**src/rtl/pc_sequenciador.sv**
```systemverilog
// Program-counter and sequencing stage ahead of the opcode decoder.
// Holds the instruction-memory PC. It picks the next PC from the decoder's
// flow-control bits, and stalls for switch input (In) or a halt (Break).
// The commit strobe gates every architectural write.
//
// state   | meaning
// --------+-------------------------------------------------------------
// RUN     | one instruction per cycle, commit unless Break/In
// WAIT_IN | In instruction held at the decoder until in_confirm rises
// HALT    | stopped on a Break instruction until resume rises
module pc_sequenciador #(
  parameter int ADDR_W = 10,
  parameter int DATA_W = 32,
  parameter int IMM_W  = 16
) (
  input  logic              clock,
  input  logic              reset,
  input  logic              Jump,
  input  logic              JumpR,
  input  logic              Branch,
  input  logic              BifNot,
  input  logic              Break,
  input  logic              In,
  input  logic              Zero,
  input  logic [IMM_W-1:0]  imm,
  input  logic [25:0]       jump_target,
  input  logic [DATA_W-1:0] reg_target,
  input  logic              in_confirm,
  input  logic              resume,
  output logic [ADDR_W-1:0] pc,
  output logic [ADDR_W-1:0] pc_plus1,
  output logic              commit,
  output logic              waiting_input,
  output logic              halted
);

  typedef enum logic [1:0] {
    ST_RUN     = 2'b00,
    ST_WAIT_IN = 2'b01,
    ST_HALT    = 2'b10
  } state_t;

  localparam int EXT_W = (ADDR_W > IMM_W) ? ADDR_W : IMM_W;

  state_t            state, state_nxt;
  logic [ADDR_W-1:0] pc_nxt;
  logic [ADDR_W-1:0] run_target;
  logic [ADDR_W-1:0] br_target;
  logic [EXT_W-1:0]  imm_ext;
  logic              confirm_q, resume_q;
  logic              rise_c, rise_r;
  logic              taken;
  logic              unused_hi;

  // Only the low ADDR_W bits of the wide targets address instruction memory.
  assign unused_hi = ^{jump_target[25:ADDR_W], reg_target[DATA_W-1:ADDR_W],
                       imm_ext[EXT_W-1:ADDR_W]};

  assign pc_plus1 = pc + ADDR_W'(1);
  assign imm_ext  = EXT_W'($signed(imm));
  assign br_target = pc_plus1 + imm_ext[ADDR_W-1:0];
  assign taken    = (Branch & Zero) | (BifNot & ~Zero);

  // Buttons must be released and pressed again, so only rising edges count.
  assign rise_c = in_confirm & ~confirm_q;
  assign rise_r = resume & ~resume_q;

  // Next PC for a retiring RUN instruction, highest priority first.
  always_comb begin
    run_target = pc_plus1;
    if (Jump && JumpR)  run_target = reg_target[ADDR_W-1:0];
    else if (Jump)      run_target = jump_target[ADDR_W-1:0];
    else if (taken)     run_target = br_target;
  end

  // State register, PC and button history; reset wins over everything.
  always_ff @(posedge clock) begin
    if (reset) begin
      state     <= ST_RUN;
      pc        <= '0;
      confirm_q <= 1'b0;
      resume_q  <= 1'b0;
    end else begin
      state     <= state_nxt;
      pc        <= pc_nxt;
      confirm_q <= in_confirm;
      resume_q  <= resume;
    end
  end

  // Next-state, PC update and status decode, no added latency.
  always_comb begin
    state_nxt     = state;
    pc_nxt        = pc;
    commit        = 1'b0;
    waiting_input = 1'b0;
    halted        = 1'b0;
    case (state)
      ST_RUN: begin
        if (Break) begin
          state_nxt = ST_HALT;
        end else if (In) begin
          state_nxt = ST_WAIT_IN;
        end else begin
          commit = 1'b1;
          pc_nxt = run_target;
        end
      end
      ST_WAIT_IN: begin
        waiting_input = 1'b1;
        if (rise_c) begin
          commit    = 1'b1;
          pc_nxt    = pc_plus1;
          state_nxt = ST_RUN;
        end
      end
      ST_HALT: begin
        halted = 1'b1;
        // The Break itself never retires; execution resumes after it.
        if (rise_r) begin
          pc_nxt    = pc_plus1;
          state_nxt = ST_RUN;
        end
      end
      default: state_nxt = ST_RUN;
    endcase
  end

endmodule

```
**config.mk**
```make
export PLATFORM = ihp-sg13g2
export DESIGN_NAME = pc_sequenciador
export DESIGN_NICKNAME = d
export VERILOG_FILES = /design/src/rtl/pc_sequenciador.sv
export SDC_FILE = /design/constraint.sdc
export NUM_CORES = 1
export LEC_CHECK = 0
export BUFFER_PORTS_ARGS = -buffer_cell sg13g2_buf_4
export CORE_AREA = 22 22 94 150
export CTS_BUF_LIST = sg13g2_buf_8
export DETAILED_ROUTE_END_ITERATION = 12
export DIE_AREA = 0 0 116 172
export HOLD_SLACK_MARGIN = 0.1
export RECOVER_POWER = 25
export SETUP_SLACK_MARGIN = 0.3
export SKIP_CTS_REPAIR_TIMING = 1
export SYNTH_ARGS = -nofsm -noshare
export SYNTH_HDL_FRONTEND = slang
export SYNTH_SLANG_ARGS = --single-unit
export TNS_END_PERCENT = 30
```
**constraint.sdc**
```tcl
create_clock -name clock -period 4.1 [get_ports clock]
set_input_delay 0.41 -clock clock [delete_from_list [all_inputs] [get_ports clock]]
set_output_delay 0.41 -clock clock [all_outputs]
set_load 0.02 [all_outputs]
```
==> results of run 1 <==
[layout make-up]
cell class	instances	area share (%)
Multi-Input combinational cell	211	52.68
Timing Repair Buffer	77	23.93
Tie cell	14	2.500
Inverter	17	2.277
Sequential cell	14	16.87
Clock buffer	3	1.741
[tightest hold or removal path, cell delays in order (launching register included)]
cell	delay [ns]
dfrbpq_1	0.20
nand2_1	0.04
nand2_1	0.04
[power by group]
part | internal (mW) | total [mW] | switching, mW
combinational | 0.0762 | 0.164 | 0.0879
sequential | 0.198 | 0.206 | 0.00737
clock | 0.0541 | 0.0880 | 0.0336
total | 0.329 | 0.458 | 0.129
[Yosys cell counts, drive strengths merged (2+ instances only)]
master,number
or2,2
a22oi,6
dfrbpq,14
a21o,3
nor4,5
xor2,4
inv,17
nor2,25
nand3,6
or3,3
mux2,9
nor2b,13
a221oi,8
nor3,9
nand2b,7
or4,4
and3,3
a21oi,29
nand4,3
o21ai,27
nand2,26
buf,13
xnor2,12
and2,5
[logic make-up (layout without fill, tap and decap cells)]
kind of cell              Yosys count  after routing
and+or+nand+nor                   113            113
AOI/OAI and AO/OA                  73             73
buffers and inverters              30             97
xor gates and xnor gates           16             16
muxes                               9              9
other                               1             14
DFF                                14             14
[through the flow]
| step | hold WS (ns) | instances | worst slack [ns] | utilization [%] | total power [mW] |
|---|---|---|---|---|---|
| global placement | 0.3254 | 333 | 1.838 | 45.25 | 0.3737 |
| detailed placement | 0.3227 | 333 | 1.817 | 45.25 | 0.3756 |
| floorplan | 0.2864 | 269 | 2.095 | - | 0.3088 |
| global route | 0.3562 | 336 | 1.698 | 45.56 | 0.4843 |
| CTS | 0.3318 | 336 | 1.855 | 46.04 | 0.4644 |
| finish | 0.3249 | 336 | 1.855 | 45.56 | 0.4579 |
[worst paths after layout]
path	to	slack [ns]
worst max register to register	pc[9]$_SDFFE_PP0P_	1.85
worst min register to register	pc[7]$_SDFFE_PP0P_	0.32
worst max-delay path	pc[9]$_SDFFE_PP0P_	1.85
worst min-delay path	pc[7]$_SDFFE_PP0P_	0.32
[flip-flops by register name, indices dropped and copies added, names as in the netlist]
name,cells
resume_q,1
pc,10
state,2
confirm_q,1
[metal layers]
metal / wire length (um) / global-route usage [%]
Metal5: 0 / 0
Metal3: 3128 / 7.597
Metal2: 4835 / 17.34
Metal4: 336 / 0
[cells in the final DEF (no fill, tap or decap)]
cell      count
nor3_1        9
nor4_2        1
or4_1         3
and3_1        2
xor2_1        4
nand3b_1      1
a22oi_1       6
nand2b_1      7
tiehi        14
nand3_1       6
a21oi_2       1
or3_1         3
nand4_1       3
buf_8         3
and4_1        1
mux2_1        9
and2_1        5
buf_1        20
nor2b_1      13
o21ai_1      27
dfrbpq_1     14
or4_2         1
inv_1        17
nor2_1       25
a221oi_1      8
a21oi_1      28
a21o_1        3
or2_1         2
nor4_1        4
xnor2_1      12
nand2_1      26
buf_4        57
and3_2        1
==> results.toml, run 1 <==
[cells_and_area]
drive_gt1_share_pct = 19.05
fin_nets = 423
multi_input_area_um2 = 2141
design_area_um2 = 4064
fillCellCount = 579
diodes = 0
seq_area_um2 = 685.8
area_growth_pct = 32.54

[worst_setup_path]
path_buf_inv = 1
critical-path-top-delay-family = "simple AND/OR/NAND/NOR gates"
startpoint = "pc[2]$_SDFFE_PP0P_"
r2r_start = "pc[2]$_SDFFE_PP0P_"
r2r_cells = 11
cp_data_required_time_ns = 4.10
cp_common_cell = "a221oi_1"
cpMaxStageDelayCell = "or4_1"
cp.arrival_ns = 2.25
start_kind = "flop"
critPathKind = "flop to flop"
max_stage_delay_ns = 0.26
path_max_fanout = 6
critPathCaptureType = "flop"
worstPathCellList = "buf_1 > and3_2 > nor4_2 > a221oi_1 > or4_1 > a221oi_1 > a221oi_1 > or4_1 > and3_1 > o21ai_1 > a21oi_1"
cp_num_cells = 11

[sta]
skew_ns = 0.0005551
setup_viol = 0
timing.fmax_mhz = 445.4
hold_viol = 0
finalCriticalPeriod_ns = 2.245
tightest_slew_ns = 0.3204
rsz0062_at_grt = "false"
final_max_slew_viol_count = 0
setup_tns_ns = 0
drv_fanout = 0
finalCritPeriodShare_pct = 54.76
relSlewSlack_pct = 87.22

[global_route]
grt_max_degree = 9
grt_pass1_wl_mm = 12.92
antenna_found_initial = 0
grt_overflow = 0
grt.total_usage_pct = 5.859
grt_pass1_vias = 1936

[power_and_ir_drop]
cellLeakagePower_nw = 322.3
ir_worst_vdd_v = 0.001097
p_per_area_nw_per_um2 = 112.7

[clock_network]
clkLatencyLatePin_ns = 0.13
cts_buffers = 3
cts-root-buf = "buf_8"
cts_num_sinks = 14
cts_tree = "built"
cts.reportedPaths.clkPinSlew_ns = 0.03
clockBufferDepth = 2
h-tree-depth = 1

[route]
wirelength_mm = 8.300
drc_errors = 0
drt-pass1-iter-count = 4
drt.antenna.violating_nets = 0
route.vias.total = 1976
wl_per_cell_um = 24.70
viasPerCell = 5.881
drt_iter0_markers = 112

[place]
hpwl_mm = 7.075
finalWeightedCongestion = 0.5477
portBuffers = 63
post_dp_cell_area_um2 = 4037

[synth]
synth_comb_area_leader = "simple AND/OR/NAND/NOR gates"
ys_warn_count = 1
synth_cell_types = 33
synth_area_leader_cell = "dfrbpq_1"
ys.flop_type = "dfrbpq_1"
synth_simple_gate_area_share_pct = 33.02
synth_compound_area_share_pct = 23.90
synth_xor_area_share_pct = 7.575
synth_top_area_share_pct = 22.37
ys_ff_latch = 14
syn_inst = 256
syn_area_um2 = 3066
synth_area_leaders = "dfrbpq_1 (22%), a21oi_1 (8.3%), o21ai_1 (8.0%), nand2_1 (6.2%), nor2_1 (5.9%)"
postSynthAreaPerCell_um2 = 11.98
ys_seq_area_share_pct = 22.37
muxShareOfSynthArea_pct = 5.326

[floorplanning]
io_pins = 108
design.die.area_um2 = 19950
start_util_pct = 34.37
die_width_um = 116
core_area_um2 = 8921
num_tap_cells = 0
num_rows = 33
fp.dieH_um = 172

[status]
status = "complete, no violations"

[worst_hold_path]
hold_start = "pc[7]$_SDFFE_PP0P_"
hold_depth = 2
hold_path.class = "flop to flop"

[run]
max-cap-violations = 0
No activity file was read; power rests on OpenSTA's default activity.
==> inputs of run 2 (changes only) <==
ABC_AREA = 1   (was unset)
CORE_AREA = 22 22 89 142   (was 22 22 94 150)
DIE_AREA = 0 0 111 164   (was 0 0 116 172)
PLACE_DENSITY = 0.67   (was unset)
clock period = 2 ns   (was 4.1 ns; I/O delays follow)
==> run 2 against run 1 <==
Sequential share of layout area grew 1.2 points. Critical endpoint unchanged. Sequential power grew 110%. Register-to-register slack lost 1.6 ns. Clock power grew 100%. First-iteration DRC count shrank 2.7%. Clock-buffer cell count is the same. Highest routed layer unchanged. Non-clock buffer count grew 8. Synthesized area shrank 13%. Core utilization grew 3.5 points.
==> results.toml, run 2 <==
[status]
status = "complete, no violations"

[worst_setup_path]
path_max_fanout = 4
r2r_start = "pc[0]$_SDFFE_PP0P_"
regToRegEndpoint = "pc[9]$_SDFFE_PP0P_"
r2r_slack_ns = 0.23
critPathKind = "flop to flop"
start_kind = "flop"
r2r_cells = 23
cp.arrival_ns = 1.77
critPathCaptureType = "flop"
cp_data_required_time_ns = 2.00

[sta]
hold_viol = 0
setup_slack_ns = 0.2339
skew_ns = 0.001356
rsz0062_at_grt = "true"
finalCritPeriodShare_pct = 88.30
final_max_slew_viol_count = 0
drv_fanout = 0
finalCriticalPeriod_ns = 1.766
relSlewSlack_pct = 84.31
tightest_slew_ns = 0.3934
setup_tns_ns = 0
setup_viol = 0
timing.fmax_mhz = 566.2

[synth]
yosysMostFrequentCell = "nand2_1"
synth_area_leader_cell = "dfrbpq_1"
postSynthAreaPerCell_um2 = 11.08
synth_top_area_share_pct = 25.79
synth_common_cells = "nand2_1 (44), inv_1 (34), a21oi_1 (29)"
syn_area_um2 = 2660
synth_comb_area_leader = "simple AND/OR/NAND/NOR gates"
muxShareOfSynthArea_pct = 0
ys_ff_latch = 14
ys_seq_area_share_pct = 25.79
ys_warn_count = 1
synth_cell_types = 25
synth_compound_area_share_pct = 22.16
synth_simple_gate_area_share_pct = 36.91
ys.flop_type = "dfrbpq_1"
syn_inst = 240
synth_area_leaders = "dfrbpq_1 (26%), nand2_1 (12%), a21oi_1 (9.9%), inv_1 (7.0%), nand3_1 (6.5%)"
synth_xor_area_share_pct = 5.457

[clock_network]
h-tree-depth = 1
cts_num_sinks = 14
cts-root-buf = "buf_8"
clkLatencyLatePin_ns = 0.13
clockBufferDepth = 2
cts_tree = "built"
cts.reportedPaths.clkPinSlew_ns = 0.03
cts_buffers = 3

[global_route]
grt_overflow = 0
grt_pass1_wl_mm = 10.61
grt.total_usage_pct = 5.382
grt_max_degree = 9
grt_pass1_vias = 1712
antenna_found_initial = 0

[cells_and_area]
largest_register_ffs = 10
regMostFlops = "pc"
fillCellCount = 535
finalNonFillerCells = 336
mostFrequentLayoutCell = "buf_4"
fin_nets = 422
layout_common_cells = "buf_4 (54), nand2_1 (40), inv_1 (35), a21oi_1 (28), buf_1 (27)"
design_area_um2 = 3834
drive_gt1_share_pct = 27.98
reg.largest.list = "pc: 10 flops, state: 2 flops"
area_growth_pct = 44.13
final_util_pct = 49.04
diodes = 0

[place]
pre_cts_slack_ns = 0.1867
dp_cells = 318
hpwl_mm = 6.181
post_dp_cell_area_um2 = 3690
finalWeightedCongestion = 0.5331
portBuffers = 63

[power_and_ir_drop]
p_per_area_nw_per_um2 = 266.1
ir_worst_vdd_v = 0.003058
cellLeakagePower_nw = 262.4

[run]
max-cap-violations = 0

[route]
wl_per_cell_um = 21.17
drt_iter0_markers = 109
route.vias.total = 1738
viasPerCell = 5.173
drt-pass1-iter-count = 4
drc_errors = 0
drt.antenna.violating_nets = 0
wirelength_mm = 7.112

[floorplanning]
die_width_um = 111
num_rows = 31
fp.dieH_um = 164
io_pins = 108
design.die.area_um2 = 18200
start_util_pct = 34.02
num_tap_cells = 0
core_area_um2 = 7818

[worst_hold_path]
holdPathEnd = "confirm_q$_SDFF_PP0_"
hold_path.class = "primary input to flop"
hold_start = "in_confirm"
hold_depth = 2
[run 2: metrics by stage]
step                total power, mW  hold slack (ns)
global placement             0.8349           0.3110
finish                        1.020           0.2242
global route                  1.076           0.2187
floorplan                    0.6752           0.2527
CTS                           1.016           0.2205
detailed placement           0.8380           0.3133
[run 2: cells by family (layout without fill, tap and decap cells)]
logic type,count (synthesis),count (layout)
DFF,14,14
xor gates and xnor gates,10,10
and+or+nand+nor,113,113
other,1,14
AOI/OAI and AO/OA,59,59
buffers and inverters,43,126
[run 2: cell type report]
class                      instances  area, um^2  area share (%)
multi-input combinational        182        1736           45.29
sequential                        14       691.3           18.03
timing repair buffer              85        1022           26.64
clock buffer                       3       70.76           1.846
inverter                          37       206.8           5.395
clock inverter                     1       5.443          0.1420
tie                               14       101.6           2.650
[run 2: worst max path at each step]
stage	slack, ns	to	cells past startpoint	from
after floorplan	0.20	pc[9]$_SDFFE_PP0P_	18	pc[0]$_SDFFE_PP0P_
after global placement	0.23	pc[9]$_SDFFE_PP0P_	19	pc[0]$_SDFFE_PP0P_
after detailed placement	0.19	pc[9]$_SDFFE_PP0P_	19	pc[0]$_SDFFE_PP0P_
after CTS	0.18	pc[9]$_SDFFE_PP0P_	19	pc[0]$_SDFFE_PP0P_
after global routing	0.05	pc[9]$_SDFFE_PP0P_	23	pc[0]$_SDFFE_PP0P_
final	0.23	pc[9]$_SDFFE_PP0P_	23	pc[0]$_SDFFE_PP0P_
[run 2: report_power, final]
part | internal, mW | total, mW | switching (mW)
clock network | 0.112 | 0.176 | 0.0634
logic | 0.183 | 0.409 | 0.225
registers | 0.418 | 0.436 | 0.0173
[run 2: critical path, stage by stage (launching register included)]
cell,delay (ns)
dfrbpq_2,0.20
buf_1,0.09
nand2_1,0.06
nand2b_1,0.06
nand2_1,0.08
nand2b_1,0.06
nand2_1,0.06
nor2_1,0.11
nor2b_2,0.07
nand2_2,0.04
nand3_1,0.10
nand2_1,0.09
nand2_2,0.06
nand2_2,0.04
nand2_2,0.05
nand2_2,0.04
nand3_1,0.08
nand2_2,0.06
nor3_2,0.04
nor2b_2,0.05
nand2_1,0.05
nand2_1,0.04
nand2_2,0.06
a21oi_2,0.06
[run 2: routing by layer]
| metal | part of all wire (%) | routed length (um) | up-vias | GRT usage, % |
|---|---|---|---|---|
| Metal1 | - | - | 980 | - |
| Metal2 | 64 | 4581 | 742 | 16.24 |
| Metal3 | 34 | 2435 | 16 | 6.644 |
| Metal4 | 1.3 | 95 | 0 | 0 |
| Metal5 | 0 | 0 | - | 0 |
==> inputs of run 3 (changes only) <==
SETUP_SLACK_MARGIN = unset   (was 0.3)
==> run 3 against run 2 <==
Clock power is essentially flat. Critical path type is now flop to primary output. Clock-buffer cell count is the same. Final cell count grew 1.8%. Die area is the same. Design area grew 1.1%. Sequential power is essentially flat.
==> results.toml, run 3 (same netlist as run 2, synthesis figures left out) <==
[worst_setup_path]
r2r_cells = 20
cp-endpoint = "pc_plus1[7]"
max_stage_delay_ns = 0.21
startpoint = "pc[0]$_SDFFE_PP0P_"
critPathKind = "flop to primary output"
path_max_fanout = 4
critical-path-top-delay-family = "buffers and inverters"
cp.arrival_ns = 1.62
cp_common_cell = "buf_1"
start_kind = "flop"
r2r_slack_ns = 0.23
cp_data_required_time_ns = 1.80
critPathCaptureType = "primary output"
cpMaxStageDelayCell = "dfrbpq_2"
r2r_start = "pc[0]$_SDFFE_PP0P_"
worstPathCellList = "nand3_1 > nor2_2 > nand2_2 > nor2_2 > nand2_2 > xnor2_1 > buf_1 > buf_1 > buf_1 > buf_1 > buf_1 > buf_1 > buf_1 > buf_1 > buf_4"
regToRegEndpoint = "pc[9]$_SDFFE_PP0P_"
path_buf_inv = 9
cp_num_cells = 15

[floorplanning]
core_area_um2 = 7818
num_rows = 31
io_pins = 108
start_util_pct = 34.02
design.die.area_um2 = 18200
num_tap_cells = 0
fp.dieH_um = 164
die_width_um = 111

[cells_and_area]
largest_register_ffs = 10
diodes = 0
drive_gt1_share_pct = 26.61
design_area_um2 = 3876
regMostFlops = "pc"
layout_common_cells = "buf_4 (55), nand2_1 (42), buf_1 (35), inv_1 (34), a21oi_1 (28)"
area_growth_pct = 45.70
fin_nets = 429
mostFrequentLayoutCell = "buf_4"
reg.largest.list = "pc: 10 flops, state: 2 flops"
final_util_pct = 49.57
finalNonFillerCells = 342

[clock_network]
cts_buffers = 3
cts.reportedPaths.clkPinSlew_ns = 0.03
clockBufferDepth = 2
cts_tree = "built"
cts_num_sinks = 14
h-tree-depth = 1
clkLatencyLatePin_ns = 0.13
cts-root-buf = "buf_8"

[worst_hold_path]
hold_path.class = "primary input to flop"

[power_and_ir_drop]
ir_worst_vdd_v = 0.003366
cellLeakagePower_nw = 262.7
total_power_mw = 1.020
p_per_area_nw_per_um2 = 263.2

[sta]
relSlewSlack_pct = 84.78
final_max_slew_viol_count = 0
setup_viol = 0
tightest_slew_ns = 0.3816
hold_viol = 0
setup_tns_ns = 0
skew_ns = 0.0005357
drv_fanout = 0
rsz0062_at_grt = "false"
finalCritPeriodShare_pct = 90.95
holdWs_ns = 0.2333
setup_slack_ns = 0.1809
finalCriticalPeriod_ns = 1.819
timing.fmax_mhz = 549.7

[place]
post_dp_cell_area_um2 = 3685
hpwl_mm = 6.274
portBuffers = 63
pre_cts_slack_ns = 0.1393
dp_cells = 318
finalWeightedCongestion = 0.5283

[run]
max-cap-violations = 0

[global_route]
grt_overflow = 0
metal4_usage_pct = 0
grtUsagemetal3_pct = 6.644
grt.total_usage_pct = 5.377
grt_pass1_wl_mm = 10.68
grt_pass1_vias = 1710
globalRoute.busiestLayer = "Metal2"
grt_max_degree = 9
antenna_found_initial = 0
gr-usage-metal2_pct = 16.21

[route]
wl_per_cell_um = 20.94
drc_errors = 0
drt_iter0_markers = 96
wirelength_mm = 7.161
drt.antenna.violating_nets = 0
route.vias.total = 1811
drt-pass1-iter-count = 4
viasPerCell = 5.295

[status]
status = "complete, no violations"
run 3: worst register-to-register path, stage by stage (launching register included):
cell	delay, ns
dfrbpq_2	0.21
nand3_1	0.12
nor2_2	0.09
nand2_2	0.08
nor2_2	0.11
buf_1	0.10
nand2b_2	0.05
nand2_2	0.07
xnor2_1	0.13
nor2_2	0.05
nand2_2	0.04
nand2_2	0.06
nand2_2	0.04
nand2_2	0.05
nand3_1	0.05
nand2_2	0.06
o21ai_1	0.10
nand2_1	0.07
nand2_1	0.05
nand2_2	0.06
a21oi_2	0.06
run 3: worst min path at each step:
stage,start,endpoint,slack (ns),cells past startpoint
finish,resume,resume_q$_SDFF_PP0_,0.23,3
global route,resume,resume_q$_SDFF_PP0_,0.25,3
detailed placement,pc[5]$_SDFFE_PP0P_,pc[5]$_SDFFE_PP0P_,0.31,2
CTS,in_confirm,confirm_q$_SDFF_PP0_,0.22,2
floorplan,reset,pc[5]$_SDFFE_PP0P_,0.25,1
global placement,pc[5]$_SDFFE_PP0P_,pc[5]$_SDFFE_PP0P_,0.31,2
run 3: metal layers:
layer	up-vias	share of wire (%)	wire length, um
Metal1	993	-	-
Metal2	772	61	4348
Metal3	46	35	2531
Metal4	0	3.9	281
Metal5	-	0	0
run 3: area by class of cell:
type                    instances  area [um^2]
fillers                       518         3943
multi-input cells             182         1729
repair buffers                 92         1076
tie cells                      14        101.6
inverters                      37        206.8
flip-flops and latches         14        691.3
clock buffers                   3        70.76
run 3: power by group:
| part | internal [mW] | switching [mW] |
|---|---|---|
| clock network | 0.111 | 0.0619 |
| registers | 0.418 | 0.0174 |
| logic | 0.186 | 0.225 |
| total | 0.715 | 0.305 |
